--- config.mk ---
export PLATFORM = ihp-sg13g2
export DESIGN_NAME = accel_conditioner
export DESIGN_NICKNAME = d
export VERILOG_FILES = /design/src/rtl/accel_pkg.sv /design/src/rtl/accel_conditioner_avg_window.sv /design/src/rtl/accel_conditioner.sv
export SDC_FILE = /design/constraint.sdc
export NUM_CORES = 1
export LEC_CHECK = 0
export BUFFER_PORTS_ARGS = -buffer_cell sg13g2_buf_2
export CORE_UTILIZATION = 45
export DETAILED_ROUTE_END_ITERATION = 7
export PLACE_DENSITY_LB_ADDON = 0.3
export SYNTH_ARGS = -nofsm -noshare
export SYNTH_HDL_FRONTEND = slang
export SYNTH_SLANG_ARGS = --single-unit
--- constraint.sdc ---
create_clock -name clk -period 3.81 [get_ports clk]
set_clock_uncertainty 0.05 [all_clocks]
set_input_delay 0.5715 -clock clk [delete_from_list [all_inputs] [get_ports clk]]
set_output_delay 0.5715 -clock clk [all_outputs]
set_load 0.1 [all_outputs]
--- src/rtl/accel_pkg.sv ---
// Shared types and helpers for the accelerometer conditioning stage.
package accel_pkg;

    localparam int SAMPLE_W = 16;

    typedef enum logic [1:0] {
        ST_IDLE    = 2'd0,
        ST_CAPTURE = 2'd1,
        ST_ACCUM   = 2'd2,
        ST_CONVERT = 2'd3
    } accel_state_e;

    // Absolute value clamped to max_mag; the 17-bit intermediate keeps |-32768| exact.
    function automatic logic [SAMPLE_W-1:0] sat_mag(input logic signed [SAMPLE_W-1:0] v,
                                                    input logic [SAMPLE_W-1:0] max_mag);
        logic [SAMPLE_W:0] ext;
        logic [SAMPLE_W:0] abs_v;
        ext   = {v[SAMPLE_W-1], v};
        abs_v = v[SAMPLE_W-1] ? ((SAMPLE_W+1)'(0) - ext) : ext;
        if (abs_v > {1'b0, max_mag}) begin
            return max_mag;
        end
        return abs_v[SAMPLE_W-1:0];
    endfunction

endpackage

--- src/rtl/accel_conditioner_avg_window.sv ---
// One axis: circular sample window, running sum and floored average.
module avg_window
    import accel_pkg::*;
#(
    parameter int AVG_LOG2 = 2
) (
    input  logic                       clk,
    input  logic                       reset_n,
    input  logic                       cap_en,
    input  logic                       avg_en,
    input  logic [AVG_LOG2-1:0]        wr_ptr,
    input  logic signed [SAMPLE_W-1:0] sample,
    output logic signed [SAMPLE_W-1:0] avg
);

    localparam int DEPTH = 1 << AVG_LOG2;
    localparam int SUM_W = SAMPLE_W + AVG_LOG2;

    logic signed [SAMPLE_W-1:0] win_q [DEPTH];
    logic signed [SUM_W-1:0]    sum_q;
    logic signed [SUM_W-1:0]    sum_d;

    always_comb begin
        sum_d = sum_q
              - {{AVG_LOG2{win_q[wr_ptr][SAMPLE_W-1]}}, win_q[wr_ptr]}
              + {{AVG_LOG2{sample[SAMPLE_W-1]}}, sample};
    end

    // Dropping the low AVG_LOG2 bits of the sum is the arithmetic shift (floor toward -inf).
    always_ff @(posedge clk or negedge reset_n) begin
        if (!reset_n) begin
            for (int i = 0; i < DEPTH; i++) begin
                win_q[i] <= '0;
            end
            sum_q <= '0;
            avg   <= '0;
        end else begin
            if (cap_en) begin
                win_q[wr_ptr] <= sample;
                sum_q         <= sum_d;
            end
            if (avg_en) begin
                avg <= sum_q[SUM_W-1:AVG_LOG2];
            end
        end
    end

endmodule

--- src/rtl/accel_conditioner.sv ---
// Accelerometer conditioner: edge-captured X/Y/Z samples, moving average, sign + saturated magnitude.
// Optional deadband on the magnitude is enabled by defining ACCEL_DEADBAND_EN.
module accel_conditioner
    import accel_pkg::*;
#(
    parameter int AVG_LOG2 = 2,
    parameter int MAG_MAX  = 511,
    parameter int DEADBAND = 8
) (
    input  logic                clk,
    input  logic                reset_n,
    input  logic                data_update,
    input  logic [SAMPLE_W-1:0] data_x,
    input  logic [SAMPLE_W-1:0] data_y,
    input  logic [SAMPLE_W-1:0] data_z,
    input  logic                freeze,
    output logic [SAMPLE_W-1:0] mag_x,
    output logic [SAMPLE_W-1:0] mag_y,
    output logic [SAMPLE_W-1:0] mag_z,
    output logic                sign_x,
    output logic                sign_y,
    output logic                sign_z,
    output logic                out_valid,
    output logic                primed,
    output logic                overrun,
    output accel_state_e        dbg_state
);

    localparam int DEPTH = 1 << AVG_LOG2;
    localparam logic [SAMPLE_W-1:0] MAG_CEIL  = SAMPLE_W'(MAG_MAX);
    localparam logic [SAMPLE_W-1:0] DB_LEVEL  = SAMPLE_W'(DEADBAND);
    localparam logic [AVG_LOG2:0]   FILL_FULL = (AVG_LOG2 + 1)'(DEPTH);
`ifdef ACCEL_DEADBAND_EN
    localparam bit DB_EN = 1'b1;
`else
    localparam bit DB_EN = 1'b0;
`endif

    accel_state_e               state_q;
    logic                       du_q;
    logic                       upd_edge;
    logic [AVG_LOG2-1:0]        wr_ptr_q;
    logic [AVG_LOG2:0]          fill_q;
    logic signed [SAMPLE_W-1:0] smp_x_q, smp_y_q, smp_z_q;
    logic signed [SAMPLE_W-1:0] avg_x, avg_y, avg_z;
    logic [SAMPLE_W:0]          conv_x, conv_y, conv_z;

    assign upd_edge  = data_update & ~du_q;
    assign dbg_state = state_q;

    // Returns {sign, magnitude}; a deadbanded value reads as +0.
    function automatic logic [SAMPLE_W:0] convert(input logic signed [SAMPLE_W-1:0] a);
        logic [SAMPLE_W-1:0] m;
        logic                s;
        m = sat_mag(a, MAG_CEIL);
        s = a[SAMPLE_W-1];
        if (DB_EN && (m < DB_LEVEL)) begin
            m = '0;
            s = 1'b0;
        end
        return {s, m};
    endfunction

    always_comb begin
        conv_x = convert(avg_x);
        conv_y = convert(avg_y);
        conv_z = convert(avg_z);
    end

    avg_window #(.AVG_LOG2(AVG_LOG2)) u_win_x (
        .clk(clk), .reset_n(reset_n),
        .cap_en(state_q == ST_CAPTURE), .avg_en(state_q == ST_ACCUM),
        .wr_ptr(wr_ptr_q), .sample(smp_x_q), .avg(avg_x)
    );
    avg_window #(.AVG_LOG2(AVG_LOG2)) u_win_y (
        .clk(clk), .reset_n(reset_n),
        .cap_en(state_q == ST_CAPTURE), .avg_en(state_q == ST_ACCUM),
        .wr_ptr(wr_ptr_q), .sample(smp_y_q), .avg(avg_y)
    );
    avg_window #(.AVG_LOG2(AVG_LOG2)) u_win_z (
        .clk(clk), .reset_n(reset_n),
        .cap_en(state_q == ST_CAPTURE), .avg_en(state_q == ST_ACCUM),
        .wr_ptr(wr_ptr_q), .sample(smp_z_q), .avg(avg_z)
    );

    always_ff @(posedge clk or negedge reset_n) begin
        if (!reset_n) begin
            state_q   <= ST_IDLE;
            du_q      <= 1'b0;
            wr_ptr_q  <= '0;
            fill_q    <= '0;
            smp_x_q   <= '0;
            smp_y_q   <= '0;
            smp_z_q   <= '0;
            mag_x     <= '0;
            mag_y     <= '0;
            mag_z     <= '0;
            sign_x    <= 1'b0;
            sign_y    <= 1'b0;
            sign_z    <= 1'b0;
            out_valid <= 1'b0;
            primed    <= 1'b0;
            overrun   <= 1'b0;
        end else begin
            du_q      <= data_update;
            out_valid <= 1'b0;
            // A frozen edge is discarded without flagging, even while busy.
            if (upd_edge && !freeze && (state_q != ST_IDLE)) begin
                overrun <= 1'b1;
            end
            case (state_q)
                ST_IDLE: begin
                    if (upd_edge && !freeze) begin
                        smp_x_q <= data_x;
                        smp_y_q <= data_y;
                        smp_z_q <= data_z;
                        state_q <= ST_CAPTURE;
                    end
                end
                ST_CAPTURE: begin
                    wr_ptr_q <= wr_ptr_q + AVG_LOG2'(1);
                    if (fill_q != FILL_FULL) begin
                        fill_q <= fill_q + (AVG_LOG2 + 1)'(1);
                    end
                    state_q <= ST_ACCUM;
                end
                ST_ACCUM: begin
                    state_q <= ST_CONVERT;
                end
                ST_CONVERT: begin
                    if (fill_q == FILL_FULL) begin
                        {sign_x, mag_x} <= conv_x;
                        {sign_y, mag_y} <= conv_y;
                        {sign_z, mag_z} <= conv_z;
                        out_valid       <= 1'b1;
                        primed          <= 1'b1;
                    end
                    state_q <= ST_IDLE;
                end
                default: state_q <= ST_IDLE;
            endcase
        end
    end

endmodule

# Word level (Yosys, flattened, before mapping)
# Cells that the tools add are included.
# word_totals
ff_bits	404
latchBits	0
ram_bits	0
rom_bits	0
in_bits	52
output_inout_bits	56
wordCells	98
mem_count	0
# op_classes
add_sub_neg	11
n_mul	0
div_mod_pow	0
order_cmp	5
eq_ne	6
shifts	0
muxes	30
bitwise_logic	3
n_reduce_logical	9
# op_table
op	n
2-to-1 mux 16 bit	13
bitwise mux 64 bit	3
binary-select mux 16 bit (select 2 bit)	3
adder 18 bit	3
subtractor 18 bit	3
> comparator 17 x 9 -> 1 bit (second input constant)	3
2-to-1 mux 17 bit	3
subtractor 1 x 16 -> 17 bit (first input constant)	3
demux 16 bit (select 2 bit)	1
case mux 2 bit (4 select lines)	1
AND reduction 2 bit	3
2-to-1 mux 1 bit	5
equality test 2 bit (second input constant)	2
adder 3 x 1 -> 3 bit (second input constant)	1
equality test 3 bit (second input constant)	1
greater-or-equal comparator 3 bit (second input constant)	1
logical AND 1 bit	3
less-than comparator 3 x 1 -> 1 bit (second input constant)	1
!= test 3 bit (second input constant)	1
NOT 2 -> 3 bit	1
adder 2 x 1 -> 2 bit (second input constant)	1
equality test 2 x 1 -> 1 bit (second input constant)	1
zero test 2 bit	1
2-to-1 mux 2 bit	1
other kinds (5)	5

# Depth between registers and ports, before layout
# Gate-level depths: netlist of the first run.
# logic_depth
ltp_word	6
depth_mapped	23
ltp_nobuf	16

# By module
# A second synthesis of the first run with hierarchy kept.
# unflattened
hier_cells	2084
hier_area_um2	39057.9
# modules_own_cells
mod	n_inst	cells_each	area_per_inst_um2	seq_area_each_um2
avg_window (u_win_x ...)	2	581	10637.6	4800.9
avg_window (u_win_z)	1	555	10358.3	4800.9
accel_conditioner	1	367	7424.5	4360.0

# Least setup slack after synthesis of the first run
# No wires, ideal clock.
# synth_timing
kind	reg2reg
from	reg wr_ptr_q[1]
to	reg u_win_x.sum_q[16]
setup_ps	130
arrival_ps	2845
t_required_ps	3630
slack_ps	785
stages_incl_launch_ff	22
path_buffers	5
period_less_slack_ps	3025
cell_sequence	dfrbpq_1 -> buf_16 -> mux4_1 -> xnor2_1 -> xnor2_1 -> a221oi_1 -> nor3_2 -> a221oi_1 -> a21o_1 -> buf_4 -> a221oi_1 -> buf_2 -> a21oi_2 -> o21ai_1 -> nand3_1 -> buf_4 -> a221oi_1 -> buf_8 -> or4_2 -> nand4_1 -> a221oi_1 -> xnor2_1
# synth_via
elab_chain_len	6
# synth_rtl
element	line_no	source
from (decl)	accel_conditioner.sv:42	logic [AVG_LOG2-1:0] wr_ptr_q;
from (signal assigned)	accel_conditioner.sv:121	wr_ptr_q <= wr_ptr_q + AVG_LOG2'(1);
NOT 2 -> 3 bit (implied by the code)	accel_conditioner_avg_window.sv:25	- {{AVG_LOG2{win_q[wr_ptr][SAMPLE_W-1]}}, win_q[wr_ptr]}
binary-select mux 16 bit (select 2 bit)	accel_conditioner_avg_window.sv:25	
2-to-1 mux 16 bit (implied by the code) (2 in series)	accel_conditioner_avg_window.sv:25	
subtractor 18 bit	accel_conditioner_avg_window.sv:25	
adder 18 bit	accel_conditioner_avg_window.sv:26	+ {{AVG_LOG2{sample[SAMPLE_W-1]}}, sample};
to (signal assigned)	accel_conditioner_avg_window.sv:40	sum_q <= sum_d;
to (decl)	accel_conditioner_avg_window.sv:20	logic signed [SUM_W-1:0] sum_q;
# No other way between the ends. The select of a mux whose other input is x is not followed.
# A chain may end at the register's enable or synchronous reset.

# Worst setup path after layout of the first run
# layout_timing
from	reg wr_ptr_q[1]
to	reg u_win_y.sum_q[16]
# layout_via
elab_chain_len	6
# layout_rtl
element	line_no
NOT 2 -> 3 bit (implied by the code)	accel_conditioner_avg_window.sv:25
binary-select mux 16 bit (select 2 bit)	accel_conditioner_avg_window.sv:25
2-to-1 mux 16 bit (implied by the code) (2 in series)	accel_conditioner_avg_window.sv:25
subtractor 18 bit	accel_conditioner_avg_window.sv:25
adder 18 bit	accel_conditioner_avg_window.sv:26
to (signal assigned)	accel_conditioner_avg_window.sv:40
to (decl)	accel_conditioner_avg_window.sv:20
# No other way between the ends. The select of a mux whose other input is x is not followed.

==> results.tsv, run 1 <==
stage	metric	value	unit
run_status	status	completed	
critical_path	crit path launch	wr_ptr_q[1]	
sta	worst rel slew slack	68.9	%
critical_path	Reg2Reg Depth	18	
critical_path	CP required	3910	ps
grt	vias in the first global route	16200	
run	max capacitance violation total	0	
grt	GRT Overall Usage	8.13	%
sta	Final setup viols	0	
place	I/O Buffers	86	
synth	Syn Inst Count	2267	
cts	Clock Path Buffers	3	
sta	clock period minus worst slack	3550	ps
synth	Syn Std Cell Area	40100	sq um
floorplan	initial cell density of the core	45.7	%
drt	DR WL/cell	29.9	microns
finish	share of post-route cells with drive strength above 1	6.86	%
drt	vias per inst	6.71	
grt	Metal2 GRT Util	19.2	%
cts	Worst-path clk slew	20	ps
finish	most frequent cells in the layout	dfrbpq_1, mux2_1, buf_1, nand2_1, xnor2_1	
grt	GR Util Metal4	0.0799	%
drt	Final ANT Viol Nets	0	
finish	commonest non-fill, non-tap cell in the layout	dfrbpq_1	
drt	detailed-route DRC error count	0	
synth	area leader, netlist	dfrbpq_1	
critical_path	R2R Path Start	wr_ptr_q[1]	
synth	commonest register cell after synthesis	dfrbpq_1	
finish	diode count	0	
place	RD Place Congestion	0.464	
cts	# clock sinks	383	
grt	grt ovf	0	
synth	Synth cell types	36	
sta	max-slew violation count	0	
synth	largest cells by area after synthesis	dfrbpq_1, mux2_1, xnor2_1, buf_1, mux4_1	
drt	via count	15800	
grt	initial antenna violation count	0	
synth	Avg Cell Area, Syn	17.7	sq um
finish	Layout Utilization	48.9	%
sta	Hold Vio Cnt, Final	0	
floorplan	row cnt	78	
grt	global-route wire length before repair	110000	microns
finish	final net count	2400	
critical_path	worst r2r dst	u_win_y.sum_q[16]	
critical_path	Critical Path Sink Type	flop	
synth	synthesis-stage register bit count	383	
synth	synthesis warning total	1	
drt	1st-iter DRT viols	887	
critical_path	CP Class	flop to flop	
min_path	Tightest Hold Check Type	flop to flop	
cts	H-tree depth reported by CTS	3	
drt	Pre-antenna DRT Iters	5	
critical_path	end of the critical path	u_win_y.sum_q[16]	
synth	sequential-to-total area share from yosys stat	46.7	%
critical_path	Worst Path Max Fanout	7	
sta	setup_tns	0	ps
floorplan	Die H	334	microns
critical_path	register-to-register setup slack	260	ps
sta	max-fanout violation count	0	
cts	hold-fix buffers at CTS	0	
floorplan	IO Count	108	
grt	busiest grt layer	Metal2	
floorplan	Core Area	87900	sq um
cts	CTS Buf Count	57	
sta	final period utilization	93.3	%
cts	CTS root buf	buf_16	
sta	worst slew pin tran	779	ps
critical_path	CP Launch Type	flop	
finish	filler cell count	4844	
finish	Layout Area Growth over Synthesis	6.99	%
floorplan	Die Span X	334	microns
critical_path	Crit path arrival time	3660	ps
synth	Synth top area share	46.7	%
cts	CTS tree	built	
floorplan	Die ar.	111000	sq um
grt	routing usage on Metal3	13.7	%
drt	drt total wl	70200	microns
sta	setup repair after global routing missed its margin	no	
place	Detailed Place HPWL	54100	microns
sta	Peak Freq	281	MHz
floorplan	tap cell count	0	
grt	largest net degree at the start of global routing	9	
cts	later-pin clock latency in the skew report	280	ps
[worst min path at each step]
stage                       from                 to  slack [ps]  depth (start not counted)
6_report       u_win_z.sum_q[17]  u_win_z.sum_q[17]         230                          1
5_1_grt        u_win_y.sum_q[17]  u_win_y.sum_q[17]         240                          1
4_1_cts        u_win_z.sum_q[17]  u_win_z.sum_q[17]         230                          1
3_5_place_dp   u_win_z.sum_q[17]  u_win_z.sum_q[17]         220                          1
3_3_place_gp           fill_q[2]          fill_q[2]         220                          1
2_1_floorplan  u_win_y.sum_q[17]  u_win_y.sum_q[17]         210                          1
[cells in the mapped netlist, drive strengths merged (35+ instances only)]
master,instances
o21ai,160
a21o,47
nor2,151
nand2b,56
nand2,176
mux4,48
xnor2,168
buf,276
inv,81
dfrbpq,383
a21oi,123
mux2,266
nor2b,62
xor2,41
nor3,35
[worst max-delay path, cell delays in order, from the launching register on]
cell and delay, ps:
dfrbpq_1 280, buf_1 170, mux4_1 320, nand2b_1 160
a221oi_1 190, o21ai_1 130, a22oi_1 140, or4_1 200
a221oi_1 100, a22oi_1 170, nand2_1 120, a221oi_1 260
nand4_1 280, a22oi_1 210, buf_1 160, nand2b_1 100
nand4_1 120, mux2_1 150, nand3b_1 100
[what timing repair did]
action / CTS / global route
setup endpoints to repair: 0 / 3
gates resized for setup: 0 / 1
endpoints found under the hold margin: 0 / 0
setup buffers: 0 / 5
[per-layer routing]
metal   up-vias  wire length, microns  part of all wire (%)
Metal5        -                    50                 0.071
Metal4       12                  1590                   2.3
Metal3      331                 32900                    47
Metal2     7279                 35700                    51
Metal1     8135                     -                     -
[kinds of logic after synthesis]
logic type / after synthesis / share of synthesized area, %
AND/OR/NAND/NOR: 620 / 13.1
other: 1 / 0.0181
AO/OA/AOI/OAI: 383 / 9.60
buffers and inverters: 357 / 6.44
flip-flops: 383 / 46.7
multiplexers: 314 / 16.6
XOR/XNOR: 209 / 7.56
[metrics by stage]
stage / setup WS (ps) / hold WS (ps) / cell area (sq um) / instances
2_1_floorplan: 785 / 206 / 40300 / 2287
3_3_place_gp: 348 / 219 / 40300 / 2284
3_5_place_dp: 228 / 223 / 40300 / 2284
4_1_cts: 250 / 230 / 42900 / 2342
5_1_grt: 13.6 / 245 / 43000 / 2347
6_report: 256 / 227 / 43000 / 2347
[registers in the layout, summed over array words and instances (netlist names), 16 cells and up]
| name | count |
|---|---|
| u_win_z.sum_q | 18 |
| u_win_y.avg | 16 |
| u_win_x.avg | 16 |
| u_win_z.avg | 16 |
| u_win_y.sum_q | 18 |
| u_win_x.win_q | 64 |
| u_win_x.sum_q | 18 |
| smp_y_q | 16 |
| u_win_y.win_q | 64 |
| smp_x_q | 16 |
| u_win_z.win_q | 64 |
| smp_z_q | 16 |
[cell type report]
type,instances,area (sq um),area share (%)
sequential,383,18800,43.7
timing repair buffer,278,2210,5.15
clock buffer,57,2590,6.02
clock inverter,1,5.44,0.0127
tie,21,152,0.355
inverter,81,441,1.03
multi-input combinational,1526,18800,43.8
Power of run 1 is not shown: default switching activity piles up to over one toggle a cycle in this logic, so the estimate is an artifact.
==> run 2: changes to the inputs <==
- CORE_UTILIZATION: 45 -> 32
- SETUP_SLACK_MARGIN: default -> 0.3
==> run 2 against run 1 <==
First-iteration DRC count shrank 6.7%. Register-to-register slack improved by 190 ps. Non-clock buffer count increased by 11. Sequential share of layout area is 0.15 points lower. Critical path type unchanged. Critical path depth up 2. Final area grew 0.36%. Worst setup slack gained 190 ps. Via count grew 0.76%. Maximum frequency grew 5.7%.
==> results.tsv, run 2 (synthesis results as in run 1) <==
stage	metric	value	unit	change
drt	vias per inst	6.73		+0.29%
sta	clock period minus worst slack	3360	ps	-192 ps
floorplan	Die ar.	151000	sq um	+36%
cts	Clock Path Buffers	3		unchanged
cts	later-pin clock latency in the skew report	300	ps	+20 ps
drt	Pre-antenna DRT Iters	5		unchanged
finish	top flop regs	u_win_x.win_q (64), u_win_y.win_q (64), u_win_z.win_q (64)		
grt	initial antenna violation count	0		unchanged
drt	Metal3 Wirelength	34500	microns	+4.9%
drt	Top Layer Used	Metal4		
grt	global-route wire length before repair	116000	microns	+5.5%
sta	setup repair after global routing missed its margin	yes		
critical_path	Worst Path Max Fanout	7		unchanged
sta	Final setup viols	0		unchanged
run	max capacitance violation total	0		unchanged
finish	commonest non-fill, non-tap cell in the layout	dfrbpq_1		
finish	diode count	0		unchanged
floorplan	IO Count	108		unchanged
floorplan	row cnt	93		+19%
cts	# clock sinks	383		unchanged
cts	Worst-path clk slew	30	ps	about the same
place	I/O Buffers	86		unchanged
sta	worst rel slew slack	64.5	%	-4.4 points
cts	hold-fix buffers at CTS	0		unchanged
grt	vias in the first global route	16500		+2.0%
floorplan	Die H	389	microns	+17%
sta	hold_ws	221	ps	-5.86 ps
finish	share of post-route cells with drive strength above 1	7.17	%	+0.31 points
drt	1st-iter DRT viols	828		-6.7%
sta	max-slew violation count	0		unchanged
floorplan	tap cell count	0		unchanged
sta	max-fanout violation count	0		unchanged
finish	Layout Utilization	34.7	%	-14 points
sta	worst slew pin tran	890	ps	+111 ps
sta	Hold Vio Cnt, Final	0		unchanged
grt	grt ovf	0		unchanged
drt	Final ANT Viol Nets	0		unchanged
floorplan	Core Area	124000	sq um	+42%
drt	Metal4 wire length	1540	microns	-3.4%
drt	WL Metal2	38600	microns	+8.1%
cts	CTS Buf Count	57		unchanged
critical_path	Crit path arrival time	3470	ps	-190 ps
floorplan	initial cell density of the core	32.3	%	-13 points
drt	via count	15900		+0.76%
finish	most frequent cells in the layout	dfrbpq_1, mux2_1, buf_1, nand2_1, xnor2_1		
floorplan	Die Span X	389	microns	+17%
min_path	Tightest Hold Check Type	flop to flop		
cts	H-tree depth reported by CTS	3		unchanged
cts	CTS tree	built		
sta	final period utilization	88.2	%	-5.0 points
cts	CTS root buf	buf_16		
grt	largest net degree at the start of global routing	9		unchanged
sta	Peak Freq	298	MHz	+5.7%
run_status	status	completed		
place	RD Place Congestion	0.470		+1.3%
critical_path	CP required	3920	ps	about the same
drt	DR WL/cell	31.6	microns	+5.8%
critical_path	Critical Path Sink Type	flop		
grt	GRT Overall Usage	6.33	%	-1.8 points
critical_path	CP Launch Type	flop		
finish	Layout Area Growth over Synthesis	7.38	%	
critical_path	CP Class	flop to flop		
drt	detailed-route DRC error count	0		unchanged
place	Detailed Place HPWL	56700	microns	+4.8%
drt	drt total wl	74600	microns	+6.3%
sta	setup_tns	0	ps	unchanged
finish	final net count	2411		+0.46%
[run 2: cell count changes in the layout (fill, tap and decap cells not counted)]
cell      change
nor3_2        +2
dfrbpq_1      -1
dfrbpq_2      +1
nor3_1        -2
buf_4         +4
buf_8         +2
buf_2         -1
buf_1         +6
[run 2: per-stage QoR]
stage	cells	area, sq um	setup slack, ps
CTS	2343	43000	326
global placement	2284	40400	272
finish	2358	43100	449
detailed placement	2284	40400	162
floorplan	2287	40300	785
global route	2358	43100	214
[run 2: layer usage]
metal	track usage (%)	vias to the layer above
Metal1	-	8172
Metal2	15.0	7446
Metal3	10.6	259
Metal4	0.0934	0
Metal5	0	-
[run 2: what timing repair did]
item | 4_1_cts | 5_1_grt
endpoints found under the setup margin | 9 | 10
gates resized for setup | 2 | 5
cloned | 0 | 0
setup buffers | 1 | 15
pin swaps | 2 | 11
[run 2: final cells by class]
| class | count | area [sq um] |
|---|---|---|
| clock buffer | 57 | 2590 |
| clock inverter | 1 | 5.44 |
| multi-input combinational | 1526 | 18800 |
| timing repair buffer | 289 | 2350 |
| inverter | 81 | 441 |
| sequential | 383 | 18800 |
| fill | 7776 | 81300 |
| tie | 21 | 152 |
[run 2: path summary, 6_finish.rpt]
path | endpoint | start | slack [ps] | cells after the start
worst max-delay path | u_win_x.sum_q[16] | wr_ptr_q[1] | 450 | 20
worst min-delay path | u_win_z.sum_q[17] | u_win_z.sum_q[17] | 220 | 1
worst max register to register | u_win_x.sum_q[16] | wr_ptr_q[1] | 450 | 20
worst min register to register | u_win_z.sum_q[17] | u_win_z.sum_q[17] | 220 | 1
max in group asynchronous | u_win_x.avg[9] | reset_n | 2100 | 5
min in group asynchronous | u_win_y.win_q[5] | reset_n | 580 | 1
[run 2: worst max-delay path: stages (launching register included)]
cell and delay [ps]:
dfrbpq_2 280, buf_4 180, mux4_1 280, xnor2_1 160, a21oi_1 130, a221oi_1 60, buf_2 110, nor3_2 150
a221oi_1 90, a21o_1 190, a221oi_1 230, a21oi_2 120, o21ai_1 160, nand3_1 160, a221oi_1 180, buf_2 130
buf_1 140, or4_1 130, a21oi_1 60, a221oi_1 120, xnor2_1 120
Power of run 2 is left out for the same reason.
